[src/rtl/mem_access_if.sv]
// Data-memory request/acknowledge port of the memory-access stage.
// The master side is the pipeline stage; the slave side is the data memory.
interface mem_access_if #(
    parameter int ADDR_W = 32,
    parameter int DATA_W = 32
);
    logic              req;
    logic              we;
    logic [3:0]        be;
    logic [ADDR_W-1:0] addr;
    logic [DATA_W-1:0] wdata;
    logic [DATA_W-1:0] rdata;
    logic              ack;

    modport master (output req, we, be, addr, wdata, input rdata, ack);
    modport slave  (input req, we, be, addr, wdata, output rdata, ack);
endinterface

[src/rtl/mem_access.sv]
// MIPS memory-access stage: holds the EX/MEM bundle, runs the data-memory
// req/ack transaction, places store lanes and extends load data.
module mem_access #(
    parameter int ADDR_W = 32,
    parameter int DATA_W = 32
) (
    input  logic              clk,
    input  logic              reset,
    input  logic              mem_flush,
    input  logic              Branch_in,
    input  logic              zero_in,
    input  logic              overflow_in,
    input  logic              MemtoReg_in,
    input  logic [1:0]        MemWrite_in,
    input  logic [2:0]        MemRead_in,
    input  logic              RegWrite_in,
    input  logic [4:0]        rd_in,
    input  logic [DATA_W-1:0] Aluout_in,
    input  logic [DATA_W-1:0] busB_in,
    input  logic              mtc0_in,
    input  logic              mfc0_in,
    mem_access_if.master      dm,
    output logic              stall,
    output logic              pc_src,
    output logic              RegWrite_out,
    output logic              MemtoReg_out,
    output logic              mtc0_out,
    output logic              mfc0_out,
    output logic [4:0]        rd_out,
    output logic [DATA_W-1:0] Aluout_out,
    output logic [DATA_W-1:0] memdata_out,
    output logic              adel,
    output logic              ades,
    output logic              ov_exc
);
    typedef struct packed {
        logic              branch;
        logic              zero;
        logic              overflow;
        logic              memtoreg;
        logic [1:0]        memwrite;
        logic [2:0]        memread;
        logic              regwrite;
        logic [4:0]        rd;
        logic [DATA_W-1:0] aluout;
        logic [DATA_W-1:0] busb;
        logic              mtc0;
        logic              mfc0;
    } bundle_t;

    typedef enum logic [1:0] {S_IDLE = 2'd0, S_WAIT = 2'd1, S_DONE = 2'd2} state_t;

    // Access size code: 01 word, 10 half, 11 byte, 00 none; a store wins over a load.
    function automatic logic [1:0] access_size(input logic [1:0] mw, input logic [2:0] mr);
        logic [1:0] sz;
        if (mw != 2'b00) begin
            sz = mw;
        end else begin
            case (mr)
                3'd1:       sz = 2'b01;
                3'd2, 3'd3: sz = 2'b10;
                3'd4, 3'd5: sz = 2'b11;
                default:    sz = 2'b00;
            endcase
        end
        return sz;
    endfunction

    function automatic logic [3:0] store_be(input logic [1:0] mw, input logic [1:0] a);
        logic [3:0] be;
        case (mw)
            2'b01:   be = 4'b1111;
            2'b10:   be = a[1] ? 4'b1100 : 4'b0011;
            2'b11:   be = 4'b0001 << a;
            default: be = 4'b0000;
        endcase
        return be;
    endfunction

    function automatic logic [31:0] store_wdata(input logic [1:0] mw, input logic [31:0] d);
        logic [31:0] w;
        case (mw)
            2'b10:   w = {2{d[15:0]}};
            2'b11:   w = {4{d[7:0]}};
            default: w = d;
        endcase
        return w;
    endfunction

    function automatic logic [31:0] load_extract(input logic [2:0] mr, input logic [1:0] a,
                                                 input logic [31:0] d);
        logic [7:0]  b;
        logic [15:0] h;
        logic [31:0] v;
        b = d[{a, 3'b000} +: 8];
        h = a[1] ? d[31:16] : d[15:0];
        case (mr)
            3'd1:    v = d;
            3'd2:    v = {{16{h[15]}}, h};
            3'd3:    v = {16'h0000, h};
            3'd4:    v = {{24{b[7]}}, b};
            3'd5:    v = {24'h000000, b};
            default: v = 32'h0000_0000;
        endcase
        return v;
    endfunction

    bundle_t           stage_r;
    bundle_t           in_s;
    state_t            state_r, next_s;
    logic [DATA_W-1:0] memdata_r;
    logic [1:0]        size_s;
    logic              is_store_s, is_load_s, misal_s, mem_op_s;
    logic              req_s, stall_s, capture_s;

    assign in_s = '{branch: Branch_in, zero: zero_in, overflow: overflow_in,
                    memtoreg: MemtoReg_in, memwrite: MemWrite_in, memread: MemRead_in,
                    regwrite: RegWrite_in, rd: rd_in, aluout: Aluout_in, busb: busB_in,
                    mtc0: mtc0_in, mfc0: mfc0_in};

    assign size_s     = access_size(stage_r.memwrite, stage_r.memread);
    assign is_store_s = (stage_r.memwrite != 2'b00);
    assign is_load_s  = !is_store_s && (size_s != 2'b00);
    assign misal_s    = ((size_s == 2'b01) && (stage_r.aluout[1:0] != 2'b00)) ||
                        ((size_s == 2'b10) && stage_r.aluout[0]);
    assign mem_op_s   = (is_store_s || is_load_s) && !misal_s;

    // Stage register: advances whenever the stage is not stalled; a flush inserts a bubble.
    always_ff @(posedge clk or negedge reset) begin
        if (!reset) begin
            stage_r <= '0;
        end else if (!stall_s) begin
            stage_r <= mem_flush ? bundle_t'('0) : in_s;
        end else begin
            stage_r <= stage_r;
        end
    end

    // Transaction state register.
    always_ff @(posedge clk or negedge reset) begin
        if (!reset) begin
            state_r <= S_IDLE;
        end else begin
            state_r <= next_s;
        end
    end

    // Load data capture at the acknowledging edge.
    always_ff @(posedge clk or negedge reset) begin
        if (!reset) begin
            memdata_r <= '0;
        end else if (capture_s) begin
            memdata_r <= load_extract(stage_r.memread, stage_r.aluout[1:0], dm.rdata);
        end else begin
            memdata_r <= memdata_r;
        end
    end

    // Next-state and request/stall decode; DONE keeps the op one more cycle without a request.
    always_comb begin
        next_s    = state_r;
        req_s     = 1'b0;
        stall_s   = 1'b0;
        capture_s = 1'b0;
        case (state_r)
            S_IDLE: begin
                if (mem_op_s) begin
                    req_s   = 1'b1;
                    stall_s = 1'b1;
                    if (dm.ack) begin
                        next_s    = S_DONE;
                        capture_s = is_load_s;
                    end else begin
                        next_s = S_WAIT;
                    end
                end else begin
                    next_s = S_IDLE;
                end
            end
            S_WAIT: begin
                req_s   = 1'b1;
                stall_s = 1'b1;
                if (dm.ack) begin
                    next_s    = S_DONE;
                    capture_s = is_load_s;
                end else begin
                    next_s = S_WAIT;
                end
            end
            S_DONE:  next_s = S_IDLE;
            default: next_s = S_IDLE;
        endcase
    end

    assign dm.req   = req_s;
    assign dm.we    = req_s && is_store_s;
    assign dm.be    = (req_s && is_store_s) ? store_be(stage_r.memwrite, stage_r.aluout[1:0]) : 4'b0000;
    assign dm.addr  = {stage_r.aluout[ADDR_W-1:2], 2'b00};
    assign dm.wdata = store_wdata(stage_r.memwrite, stage_r.busb);

    // Write-back only commits once the access has finished and raised no exception.
    assign stall        = stall_s;
    assign pc_src       = stage_r.branch && stage_r.zero;
    assign RegWrite_out = stage_r.regwrite && !misal_s && !stage_r.overflow && !stall_s;
    assign MemtoReg_out = stage_r.memtoreg;
    assign mtc0_out     = stage_r.mtc0;
    assign mfc0_out     = stage_r.mfc0;
    assign rd_out       = stage_r.rd;
    assign Aluout_out   = stage_r.aluout;
    assign memdata_out  = memdata_r;
    assign adel         = is_load_s && misal_s;
    assign ades         = is_store_s && misal_s;
    assign ov_exc       = stage_r.overflow;
endmodule

[src/flat_wrapper.sv]
// flat-port wrapper written by rule: the top's interface ports become plain ports
module mem_access_flat 
#(
    parameter int ADDR_W = 32,
    parameter int DATA_W = 32
)
  (clk, reset, mem_flush, Branch_in, zero_in, overflow_in, MemtoReg_in, MemWrite_in, MemRead_in, RegWrite_in, rd_in, Aluout_in, busB_in, mtc0_in, mfc0_in, stall, pc_src, RegWrite_out, MemtoReg_out, mtc0_out, mfc0_out, rd_out, Aluout_out, memdata_out, adel, ades, ov_exc, dm_req, dm_we, dm_be, dm_addr, dm_wdata, dm_rdata, dm_ack);
  mem_access_if #(.ADDR_W(ADDR_W), .DATA_W(DATA_W)) dm_i ();
  input  logic clk;
  input  logic reset;
  input  logic mem_flush;
  input  logic Branch_in;
  input  logic zero_in;
  input  logic overflow_in;
  input  logic MemtoReg_in;
  input  logic [1:0] MemWrite_in;
  input  logic [2:0] MemRead_in;
  input  logic RegWrite_in;
  input  logic [4:0] rd_in;
  input  logic [DATA_W-1:0] Aluout_in;
  input  logic [DATA_W-1:0] busB_in;
  input  logic mtc0_in;
  input  logic mfc0_in;
  output logic stall;
  output logic pc_src;
  output logic RegWrite_out;
  output logic MemtoReg_out;
  output logic mtc0_out;
  output logic mfc0_out;
  output logic [4:0] rd_out;
  output logic [DATA_W-1:0] Aluout_out;
  output logic [DATA_W-1:0] memdata_out;
  output logic adel;
  output logic ades;
  output logic ov_exc;
  output wire logic [$bits(dm_i.req)-1:0] dm_req;
  output wire logic [$bits(dm_i.we)-1:0] dm_we;
  output wire logic [$bits(dm_i.be)-1:0] dm_be;
  output wire logic [$bits(dm_i.addr)-1:0] dm_addr;
  output wire logic [$bits(dm_i.wdata)-1:0] dm_wdata;
  input wire logic [$bits(dm_i.rdata)-1:0] dm_rdata;
  input wire logic [$bits(dm_i.ack)-1:0] dm_ack;
  assign dm_req = dm_i.req;
  assign dm_we = dm_i.we;
  assign dm_be = dm_i.be;
  assign dm_addr = dm_i.addr;
  assign dm_wdata = dm_i.wdata;
  assign dm_i.rdata = dm_rdata;
  assign dm_i.ack = dm_ack;
  mem_access #(.ADDR_W(ADDR_W), .DATA_W(DATA_W)) u_core (.clk(clk), .reset(reset), .mem_flush(mem_flush), .Branch_in(Branch_in), .zero_in(zero_in), .overflow_in(overflow_in), .MemtoReg_in(MemtoReg_in), .MemWrite_in(MemWrite_in), .MemRead_in(MemRead_in), .RegWrite_in(RegWrite_in), .rd_in(rd_in), .Aluout_in(Aluout_in), .busB_in(busB_in), .mtc0_in(mtc0_in), .mfc0_in(mfc0_in), .dm(dm_i), .stall(stall), .pc_src(pc_src), .RegWrite_out(RegWrite_out), .MemtoReg_out(MemtoReg_out), .mtc0_out(mtc0_out), .mfc0_out(mfc0_out), .rd_out(rd_out), .Aluout_out(Aluout_out), .memdata_out(memdata_out), .adel(adel), .ades(ades), .ov_exc(ov_exc));
endmodule
[config.mk]
export PLATFORM = ihp-sg13g2
export DESIGN_NAME = mem_access_flat
export DESIGN_NICKNAME = d
export VERILOG_FILES = /design/src/rtl/mem_access_if.sv /design/src/rtl/mem_access.sv /design/src/flat_wrapper.sv
export SDC_FILE = /design/constraint.sdc
export NUM_CORES = 1
export LEC_CHECK = 0
export ABC_AREA = 0
export BUFFER_PORTS_ARGS = -buffer_cell sg13g2_buf_2
export CORE_ASPECT_RATIO = 1.75
export CORE_UTILIZATION = 55
export CTS_CLUSTER_SIZE = 6
export DETAILED_ROUTE_END_ITERATION = 8
export GPL_TIMING_DRIVEN = 0
export PLACE_DENSITY = 0.88
export SYNTH_ARGS = -nofsm -noshare
export SYNTH_HDL_FRONTEND = slang
export SYNTH_SLANG_ARGS = --single-unit
[constraint.sdc]
create_clock -name clk -period 2.8 [get_ports clk]
set_clock_uncertainty 0.1 [all_clocks]
set_input_delay 0.14 -clock clk [delete_from_list [all_inputs] [get_ports clk]]
set_output_delay 0.14 -clock clk [all_outputs]
set_load 0.01 [all_outputs]
==> impl_results.md, run 1 <==
- Die width: roughly 140 µm
- Routed vias/inst: approximately 6.3
- RR Startpoint: u_core.Aluout_out[0]$_DFFE_PN0N_
- Worst EP arrival: approximately 2.2 ns
- Core region area: approximately 0.02 mm²
- R2R depth: 11
- Io pins: roughly 270
- Synthesized flop and latch total: approximately 120
- Commonest non-fill, non-tap cells in the layout: 268 x buf_2, 150 x buf_1, 121 x mux2_1
- Worst-path fanout max: 8
- Max-fanout violation count: 1
- Postcts setup bufs: 0
- Crit path launch type: flop
- WS Path Type: reg -> out
- Unrepaired setup endpoints after global routing: false
- Largest cells by area after synthesis: dfrbpq_1 50%, mux2_1 19%, nor2b_1 6.6%, buf_1 6.3%, a22oi_1 3.3%
- ANT cells: 0
- Drt drc: 0
- Status: complete, but fails checks
- Vias in the first global route: between 6000 and 7000
- Die Footprint: 0.0324 mm²
- Post-synth cell types: 30
- Tap Cells: 0
- Pleak: about 370 nW
- H-tree levels: 5
- Syn avg cell area: ~18 µm²
- Clock latency on the worst-skew pair: ~0.37 ns
- CTS tree: built
- Power Density: between 500 and 600 mW/mm²
- Worst setup EP type: primary output
- Initial antenna violation count: 0
- Fillers: approximately 560
- Setup ws final: 0.363 ns
- Routed len/inst: about 36 µm
- Initial DRT Pass Iterations: 5
- Worst Setup SP: u_core.Aluout_out[0]$_DFFE_PN0N_
- Placement Rows: between 40 and 50
- Final Power: 0.0100 W
- Least-Margin Pin Slew: between 0.4 and 0.5 ns
- Detailed placement HPWL: approximately 25000 µm
- First-pass GRT wire length: ~58000 µm
- Clock buffer depth: 3
- HP Class: in -> reg
- Detail Route Antenna Nets: 0
- Crit share post-route: slightly below 90%
- Worst slack, placed: around 0.56 ns
- RR Endpoint: u_core.stage_r[23]$_DFFE_PN0N_
- Clock Tree Root: buf_8
- Most common cell after layout, fill and taps aside: buf_2
- Num CTS Buffers: between 40 and 50
- Yosys warns: 1
- Flop-to-flop setup slack: between 0.5 and 0.6 ns
- Area share of the largest cell type after synthesis: about half
- Total GRT Usage: between 15 and 20%
- Max-slew violations: 0
- Synth Flop Type: dfrbpq_1
- Worst path required time: between 2 and 3 ns
- Sequential-to-total area share from yosys stat: 49.5%
- Maximum vdd ir drop: just over 0.006 V
- Minimum clock period after layout: ~2.4 ns
- GP Congestion: 0.621
- Fmax: slightly above 0.4 GHz
- Final setup TNS: 0 ns
- Routed Wire Length: roughly 40000 µm
- Final std cells w/o fill: around 1100
- Hold Vio Cnt, Final: 0
- Starting Density: between 50 and 60%
- Layout Area Growth over Synthesis: 52.8%
- CTS clk-pin slew, worst paths: around 0.02 ns
- Clock Sinks: about 120
- Largest net degree at the start of global routing: 17
- Total gr overflow: 0
- Max capacitance violation total: 0
- Post-Syn Area: about 0.011 mm²
- Failing checks: fanout limit
- Fraction of layout cells with a size suffix above 1: a little under a third
- Slew headroom: a little over four fifths
- Setup violations, final: 0
- Via count: a little over 7000
- Initial DRC count: roughly 640
- Layout net count: approximately 1200
- Cells after DPL: roughly 950
- Post-synth top area cell: dfrbpq_1
- Chip height: 225 µm
- Critical Path End: RegWrite_out
- Gate Count Post-Synth: approximately 630
- Port Buffers: 261
## routing by layer
layer	part of all wire [%]	wire (µm)	global-route usage, %	up-vias
Metal1	-	-	-	3089
Metal2	50	20300	43.6	3368
Metal3	38	15300	21.7	581
Metal4	12	4750	3.73	10
Metal5	0.079	32	0	-
## cell usage after synthesis (all sizes together) (2+ instances only)
cell type  number
buf           122
mux2          121
dfrbpq        115
nor2b          84
a22oi          35
inv            35
nand2          25
a21oi          22
nor2           20
o21ai          19
and2           13
a221oi          3
nand2b          3
nand3           3
a21o            2
nand3b          2
or2             2
## through the flow
step           cell area [µm²]  utilization, %  hold WS [ns]
5_1_grt                  17400            86.9       0.00907
3_3_place_gp             13800            68.7         0.181
2_1_floorplan            11400               -        0.0959
4_1_cts                  17400            86.9       0.00236
3_5_place_dp             14100            70.6         0.182
6_report                 17400            86.9        0.0305
## worst min path at each step
stage                             from                            endpoint  slack (ns)  cells after the start
final                      dm_rdata[2]   u_core.memdata_out[2]$_DFFE_PN0P_        0.03                      4
after detailed placement        dm_ack         u_core.state_r[0]$_DFF_PN0_        0.18                      2
after global routing      dm_rdata[14]  u_core.memdata_out[14]$_DFFE_PN0P_       0.009                      4
after CTS                  dm_rdata[2]   u_core.memdata_out[2]$_DFFE_PN0P_       0.002                      4
after global placement          dm_ack         u_core.state_r[0]$_DFF_PN0_        0.18                      2
after floorplan                 dm_ack         u_core.state_r[0]$_DFF_PN0_         0.1                      1
## cell type report
cell class	count	area, µm²	share of cell area, %
plain buffers	122	1130	6.51
clock buffers	49	1500	8.66
clock inverters	13	70.8	0.407
inverters	35	192	1.11
multi-input cells	361	4410	25.4
flip-flops and latches	115	5630	32.4
tie cells	2	14.5	0.0835
repair buffers	415	4420	25.4
## report_power, final
| group | switching (W) | internal [W] |
|---|---|---|
| Sequential | 0.000321 | 0.00319 |
| Clock | 0.000712 | 0.00170 |
| Combinational | 0.00193 | 0.00216 |
| Total | 0.00296 | 0.00706 |
## logic make-up (layout without fill, tap and decap cells)
family,after synthesis,count (layout),synth area share (%)
buf+inv,157,634,11.6
flops,115,115,49.5
compound gates,81,81,7.21
mux,121,121,19.3
other cells,1,2,0.0638
xor+xnor,1,1,0.128
simple gates,158,158,12.1
## worst max-delay path: stages, from the launching register on
cell	delay [ns]
dfrbpq_1	0.18
buf_4	0.10
buf_1	0.17
inv_1	0.10
a221oi_1	0.21
o21ai_1	0.14
nand3_1	0.10
buf_8	0.09
buf_1	0.30
inv_2	0.16
nor4_1	0.16
buf_2	0.14
## what timing repair did
action                                 CTS  global route
endpoints found under the hold margin  104             0
hold buffers                           103             0
resized for setup                        0             0
## registers in the layout (all words and copies together) (netlist names)
register / flops
u_core.Aluout_out: 32
u_core.MemtoReg_out: 1
u_core.memdata_out: 32
u_core.mfc0_out: 1
u_core.mtc0_out: 1
u_core.ov_exc: 1
u_core.rd_out: 5
u_core.stage_r: 40
u_core.state_r: 2
Power figures use the tool's default switching activity.
==> run 2: changes to the inputs <==
Settings changed: CORE_UTILIZATION 55 to 45, PLACE_DENSITY 0.88 to 0.74.
==> run 2 against run 1 <==
The flow still finishes with violations (fanout limit). Critical path depth did not move. Via count fell by 9.9%. Die area rose by 18%. Cell area barely moved. Clock-buffer cell count did not move. Maximum frequency fell by 0.48%. Sequential share of layout area barely moved. Setup slack got worse by 0.012 ns. Clock power barely moved. First-iteration DRC count fell by 26%. Register-to-register slack got worse by 0.02 ns. Critical endpoint unchanged. Largest cell class unchanged. Highest routed layer is now Metal4.
==> impl_results.md, run 2 (synthesis results as in run 1) <==
- Max-slew violations: 0 (unchanged)
- Num CTS Buffers: 49 (unchanged)
- Total gr overflow: 0 (unchanged)
- Crit share post-route: 87.5% (was 87.0%)
- Final Power: 0.00982 W (was 0.0100 W)
- Largest net degree at the start of global routing: 17 (unchanged)
- Least-Margin Pin Slew: 0.373 ns (was 0.406 ns)
- Crit path launch type: flop (unchanged)
- Drt drc: 0 (unchanged)
- Initial antenna violation count: 0 (unchanged)
- Initial DRT Pass Iterations: 5 (unchanged)
- Routed len/inst: 31.8 µm (was 36.3 µm)
- Total GRT Usage: 12.3% (was 16.7%)
- Placement Rows: 55 (was 49)
- Core region area: 0.0248 mm² (was 0.0200 mm²)
- Setup violations, final: 0 (unchanged)
- Max capacitance violation total: 0 (unchanged)
- Layout net count: 1217 (was 1218)
- Reg with most FFs: u_core.stage_r (unchanged)
- Pleak: 652 nW (was 374 nW)
- Fraction of layout cells with a size suffix above 1: 30.2% (was 30.1%)
- Clock Sinks: 115 (unchanged)
- Clock Tree Root: buf_8 (unchanged)
- Worst setup EP type: primary output (unchanged)
- Failing checks: fanout limit (unchanged)
- Detailed placement HPWL: 24900 µm (was 24600 µm)
- Max FFs per register: 40 (unchanged)
- Minimum clock period after layout: 2.45 ns (was 2.44 ns)
- Maximum vdd ir drop: 0.0123 V (was 0.00608 V)
- Tap Cells: 0 (unchanged)
- Layout Area Growth over Synthesis: 52.6% (was 52.8%)
- Port Buffers: 261 (unchanged)
- Worst path required time: 2.56 ns (about the same)
- Detail Route Antenna Nets: 0 (unchanged)
- CTS clk-pin slew, worst paths: 0.02 ns (about the same)
- Initial DRC count: 469 (was 635)
- H-tree levels: 5 (unchanged)
- Hold Vio Cnt, Final: 0 (unchanged)
- Worst-path fanout max: 8 (unchanged)
- ANT cells: 0 (unchanged)
- GP Congestion: 0.604 (was 0.621)
- Vias in the first global route: 6518 (was 6974)
- First-pass GRT wire length: 51700 µm (was 58400 µm)
- Worst EP arrival: 2.21 ns (was 2.20 ns)
- Clock latency on the worst-skew pair: 0.37 ns (about the same)
- Top Usage Layer GRT: Metal2 (unchanged)
- Fmax: 0.408 GHz (was 0.410 GHz)
- HP Class: in -> reg (unchanged)
- Chip height: 245 µm (was 225 µm)
- Routed Wire Length: 35300 µm (was 40400 µm)
- Slew headroom: 85.1% (was 83.8%)
- Die width: 155 µm (was 144 µm)
- Via count: 6350 (was 7048)
- Starting Density: 45.8% (was 56.9%)
- Io pins: 265 (unchanged)
- WHS Path Cells: 4 (unchanged)
- Grt Metal4 use: 1.06% (was 3.73%)
- CTS tree: built (unchanged)
- Final setup TNS: 0 ns (unchanged)
- Metal2 Usage GRT: 32.1% (was 43.6%)
- Die Footprint: 0.0381 mm² (was 0.0324 mm²)
- Routed vias/inst: 5.72 (was 6.34)
- Max-fanout violation count: 1 (unchanged)
- Clock buffer depth: 3 (unchanged)
- Power Density: 566 mW/mm² (was 577 mW/mm²)
- Status: complete, but fails checks (unchanged)
- WS Path Type: reg -> out (unchanged)
- Metal3 Resource Use GR: 17.7% (was 21.7%)
- R2R depth: 11 (unchanged)
- Commonest non-fill, non-tap cells in the layout: 268 x buf_2, 150 x buf_1, 121 x mux2_1 (unchanged)
- Most common cell after layout, fill and taps aside: buf_2 (unchanged)
- Unrepaired setup endpoints after global routing: false (unchanged)
-- run 2: worst paths after layout --
check | start | to | slack (ns)
min | dm_rdata[4] | u_core.memdata_out[4]$_DFFE_PN0P_ | 0.01
min reg2reg | u_core.memdata_out[25]$_DFFE_PN0P_ | u_core.memdata_out[25]$_DFFE_PN0P_ | 0.20
min in group asynchronous | reset | u_core.mtc0_out$_DFFE_PN0N_ | 0.07
max in group asynchronous | reset | u_core.memdata_out[26]$_DFFE_PN0P_ | 1.66
max | u_core.Aluout_out[0]$_DFFE_PN0N_ | RegWrite_out | 0.35
max reg2reg | u_core.Aluout_out[0]$_DFFE_PN0N_ | u_core.Aluout_out[31]$_DFFE_PN0N_ | 0.50
-- run 2: per-stage QoR --
stage / instances / setup WS, ns / cell area, µm² / util, % / hold slack (ns)
final: 1111 / 0.351 / 17400 / 69.9 / 0.0145
after global placement: 896 / 0.859 / 13800 / 55.3 / 0.184
after detailed placement: 947 / 0.512 / 14100 / 56.8 / 0.186
after global routing: 1111 / 0.112 / 17400 / 69.9 / 0.00863
after CTS: 1111 / 0.319 / 17400 / 69.9 / 0.00130
after floorplan: 635 / 1.46 / 11400 / - / 0.0959
-- run 2: critical path, cell delays in order, from the launching register on --
cell and delay (ns):
dfrbpq_1 0.18, buf_4 0.10, buf_1 0.17, inv_1 0.10, a221oi_1 0.21, o21ai_1 0.14, nand3_1 0.09, buf_8 0.08
buf_1 0.30, inv_2 0.15, nor4_1 0.18, buf_2 0.14
-- run 2: power breakdown --
part           internal (W)  switching (W)
Sequential          0.00319       0.000281
Combinational       0.00216        0.00179
Clock               0.00170       0.000697
-- run 2: cell type report --
cell class,count,area (µm²)
Inverter,35,192
Tie cell,2,14.5
Multi-Input combinational cell,361,4410
Clock inverter,13,70.8
Fill cell,1068,7490
Buffer,122,1130
Clock buffer,49,1500
Timing Repair Buffer,414,4400
Sequential cell,115,5630
-- run 2: metal layers --
metal,wire length [µm],vias to the layer above
Metal2,18700,2987
Metal1,-,3089
Metal5,0,-
Metal3,14500,274
Metal4,2110,0
-- run 2: what timing repair did --
action	CTS	global route
setup buffers	0	0
hold buffers	102	0
endpoints found under the hold margin	103	0
gates resized for setup	0	0
==> run 3: changes to the inputs <==
Settings changed: REMOVE_ABC_BUFFERS set to 1.
==> run 3 against run 2 <==
The run still ends with fanout limit unresolved. Clock-buffer cell count unchanged. Maximum frequency is 7.3% lower. Final cell count down 8.5%. Sequential cell count unchanged. Register-to-register slack worse by 0.34 ns. Die area stayed put. Critical path depth up 2. Hold slack better by 0.0085 ns. Routed wire length decreased by 3.9%. Non-clock buffer count down 94. Sequential share of layout area up 1.7 points. Critical path type is now reg -> reg. Critical endpoint is now u_core.stage_r[80]$_DFFE_PN0N_. Highest routed layer is now Metal5.
==> impl_results.md, run 3 (synthesis results as in run 1) <==
- Clock buffer depth: 3 (unchanged)
- Num CTS Buffers: 49 (unchanged)
- Hold Vio Cnt, Final: 0 (unchanged)
- Least-Margin Pin Slew: 0.467 ns (was 0.373 ns)
- Unrepaired setup endpoints after global routing: false (unchanged)
- Reg with most FFs: u_core.stage_r (unchanged)
- Layout Area Growth over Synthesis: 44.9% (was 52.6%)
- Max-slew violations: 0 (unchanged)
- Max FFs per register: 40 (unchanged)
- Slew headroom: 81.4% (was 85.1%)
- Via count: 6052 (was 6350)
- Slowest CP cell: buf_1 (unchanged)
- ANT cells: 0 (unchanged)
- Core region area: 0.0248 mm² (unchanged)
- Worst min-delay path endpoint: u_core.memdata_out[14]$_DFFE_PN0P_ (was u_core.memdata_out[4]$_DFFE_PN0P_)
- Max-fanout violation count: 1 (unchanged)
- First-pass GRT wire length: 49600 µm (was 51700 µm)
- Final setup TNS: 0 ns (unchanged)
- Cells after DPL: 848 (was 947)
- Worst path required time: 2.95 ns (was 2.56 ns)
- Most used cell, CP: buf_1 (unchanged)
- Initial antenna violation count: 0 (unchanged)
- Worst-path fanout max: 8 (unchanged)
- WL Metal2: 17100 µm (was 18700 µm)
- Port Buffers: 262 (was 261)
- Area post-placement: 0.0132 mm² (was 0.0141 mm²)
- Layout net count: 1123 (was 1217)
- Detailed placement HPWL: 23200 µm (was 24900 µm)
- Failing checks: fanout limit (unchanged)
- Power Density: 561 mW/mm² (was 566 mW/mm²)
- CP peak stage delay: 0.25 ns (was 0.30 ns)
- Min Hold Slack: 0.0230 ns (was 0.0145 ns)
- Most common cell after layout, fill and taps aside: buf_2 (unchanged)
- WHS Path Cells: 4 (unchanged)
- Pleak: 699 nW (was 652 nW)
- Post-route cell area: 0.0165 mm² (was 0.0174 mm²)
- CP Buf/Inv Count: 8 (was 7)
- Status: complete, but fails checks (unchanged)
- Final std cells w/o fill: 1017 (was 1111)
- Clock latency on the worst-skew pair: 0.36 ns (was 0.37 ns)
- Area of the multi-input gates: 0.00441 mm² (unchanged)
- Clock Tree Root: buf_8 (unchanged)
- Routed len/inst: 33.3 µm (was 31.8 µm)
- CTS tree: built (unchanged)
- Routed Wire Length: 33900 µm (was 35300 µm)
- Largest net degree at the start of global routing: 17 (unchanged)
- RR Startpoint: u_core.stage_r[76]$_DFFE_PN0N_ (was u_core.Aluout_out[0]$_DFFE_PN0N_)
- Placement Rows: 55 (unchanged)
- Fillers: 1084 (was 1068)
- Worst EP arrival: 2.79 ns (was 2.21 ns)
- Fraction of layout cells with a size suffix above 1: 31.0% (was 30.2%)
- CTS clk-pin slew, worst paths: 0.02 ns (about the same)
- Starting Density: 45.8% (unchanged)
- Detail Route Antenna Nets: 0 (unchanged)
- Routed vias/inst: 5.95 (was 5.72)
- Crit share post-route: 94.4% (was 87.5%)
- Hold Crit Start: dm_rdata[14] (was dm_rdata[4])
- WS Path Type: reg -> reg (was reg -> out)
- Worst-path cell chain: buf_1 -> buf_1 -> buf_1 -> buf_1 -> nor2_1 -> a21oi_1 -> o21ai_1 -> nand3_1 -> buf_1 -> buf_2 -> buf_1 -> buf_2 -> mux2_1 (was buf_4 -> buf_1 -> inv_1 -> a221oi_1 -> o21ai_1 -> nand3_1 -> buf_8 -> buf_1 -> inv_2 -> nor4_1 -> buf_2)
- Fmax: 0.378 GHz (was 0.408 GHz)
- Initial DRC count: 463 (was 469)
- Max capacitance violation total: 0 (unchanged)
- RR Endpoint: u_core.stage_r[80]$_DFFE_PN0N_ (was u_core.Aluout_out[31]$_DFFE_PN0N_)
- H-tree levels: 5 (unchanged)
- Chip height: 245 µm (unchanged)
- Commonest non-fill, non-tap cells in the layout: 264 x buf_2, 121 x mux2_1, 115 x dfrbpq_1 (was 268 x buf_2, 150 x buf_1, 121 x mux2_1)
- Setup violations, final: 0 (unchanged)
- Total gr overflow: 0 (unchanged)
- Crit path launch type: flop (unchanged)
- Io pins: 265 (unchanged)
- HP Class: in -> reg (unchanged)
- Worst setup EP type: flop (was primary output)
- Final Power: 0.00926 W (was 0.00982 W)
- Flop-to-flop setup slack: 0.16 ns (was 0.50 ns)
- Total GRT Usage: 11.8% (was 12.3%)
- Die width: 155 µm (unchanged)
- Initial DRT Pass Iterations: 4 (was 5)
- R2R depth: 13 (was 11)
- Metal3 routed WL: 14700 µm (was 14500 µm)
- Delay-heaviest family, CP: buffers and inverters (unchanged)
- Minimum clock period after layout: 2.64 ns (was 2.45 ns)
- Drt drc: 0 (unchanged)
- Tap Cells: 0 (unchanged)
- Sequential cell area: 0.00563 mm² (unchanged)
- Clock Sinks: 115 (unchanged)
- Die Footprint: 0.0381 mm² (unchanged)
- WL Metal4: 2130 µm (was 2110 µm)
- GP Congestion: 0.592 (was 0.604)
- Maximum vdd ir drop: 0.00672 V (was 0.0123 V)
- Vias in the first global route: 6229 (was 6518)
run 3: cell types whose count changed in the layout (fill, tap and decap cells not counted), sizes merged:
cell,previous run,this run
buf,483,384
dlygate4sd3,102,107
run 3: final cells by class:
class,count,area share [%]
Multi-Input combinational cell,361,26.8
Sequential cell,115,34.2
Clock buffer,49,9.12
Clock inverter,13,0.429
Timing Repair Buffer,442,28.3
Inverter,35,1.17
Tie cell,2,0.0881
run 3: worst max path at each step:
stage,start,to,slack [ns],cells after the start
2_1_floorplan,u_core.stage_r[76]$_DFFE_PN0N_,RegWrite_out,-1.30,5
6_report,u_core.stage_r[76]$_DFFE_PN0N_,u_core.stage_r[80]$_DFFE_PN0N_,0.16,13
4_1_cts,u_core.stage_r[76]$_DFFE_PN0N_,u_core.stage_r[15]$_DFFE_PN0N_,0.07,13
3_5_place_dp,u_core.stage_r[76]$_DFFE_PN0N_,u_core.rd_out[2]$_DFFE_PN0N_,-0.02,13
5_1_grt,u_core.stage_r[76]$_DFFE_PN0N_,RegWrite_out,0.005,12
3_3_place_gp,u_core.stage_r[75]$_DFFE_PN0N_,RegWrite_out,-2.87,7
run 3: metal layers:
metal / vias to the layer above / GRT usage, % / part of all wire, %
Metal4: 2 / 1.29 / 6.3
Metal5: - / 0 / 0.018
Metal2: 2873 / 29.6 / 50
Metal3: 275 / 17.5 / 43
Metal1: 2902 / - / -
run 3: worst reg2reg max path, stage by stage (launching register included):
cell      delay [ns]
dfrbpq_1        0.16
buf_1           0.14
buf_1           0.21
buf_1           0.18
buf_1           0.20
nor2_1          0.07
a21oi_1         0.13
o21ai_1         0.13
nand3_1         0.13
buf_1           0.22
buf_2           0.21
buf_1           0.25
buf_2           0.22
mux2_1          0.19
run 3: where the power goes:
| group | switching [W] | internal (W) |
|---|---|---|
| clock | 0.000699 | 0.00170 |
| sequential | 0.000287 | 0.00319 |
| combinational | 0.00163 | 0.00174 |
| total | 0.00262 | 0.00664 |
run 3: stage by stage:
| stage | setup WS (ns) | util [%] |
|---|---|---|
| 3_5_place_dp | -0.0227 | 53.0 |
| 3_3_place_gp | -2.87 | 50.8 |
| 2_1_floorplan | -1.30 | - |
| 4_1_cts | 0.0749 | 66.3 |
| 5_1_grt | 0.00547 | 66.3 |
| 6_report | 0.158 | 66.3 |
run 3: repair_timing:
item | CTS | global route
hold buffers | 107 | 0
setup buffers | 0 | 0
gates resized for setup | 1 | 1
endpoints found under the hold margin | 108 | 0
cloned | 0 | 0
setup endpoints to repair | 8 | 8
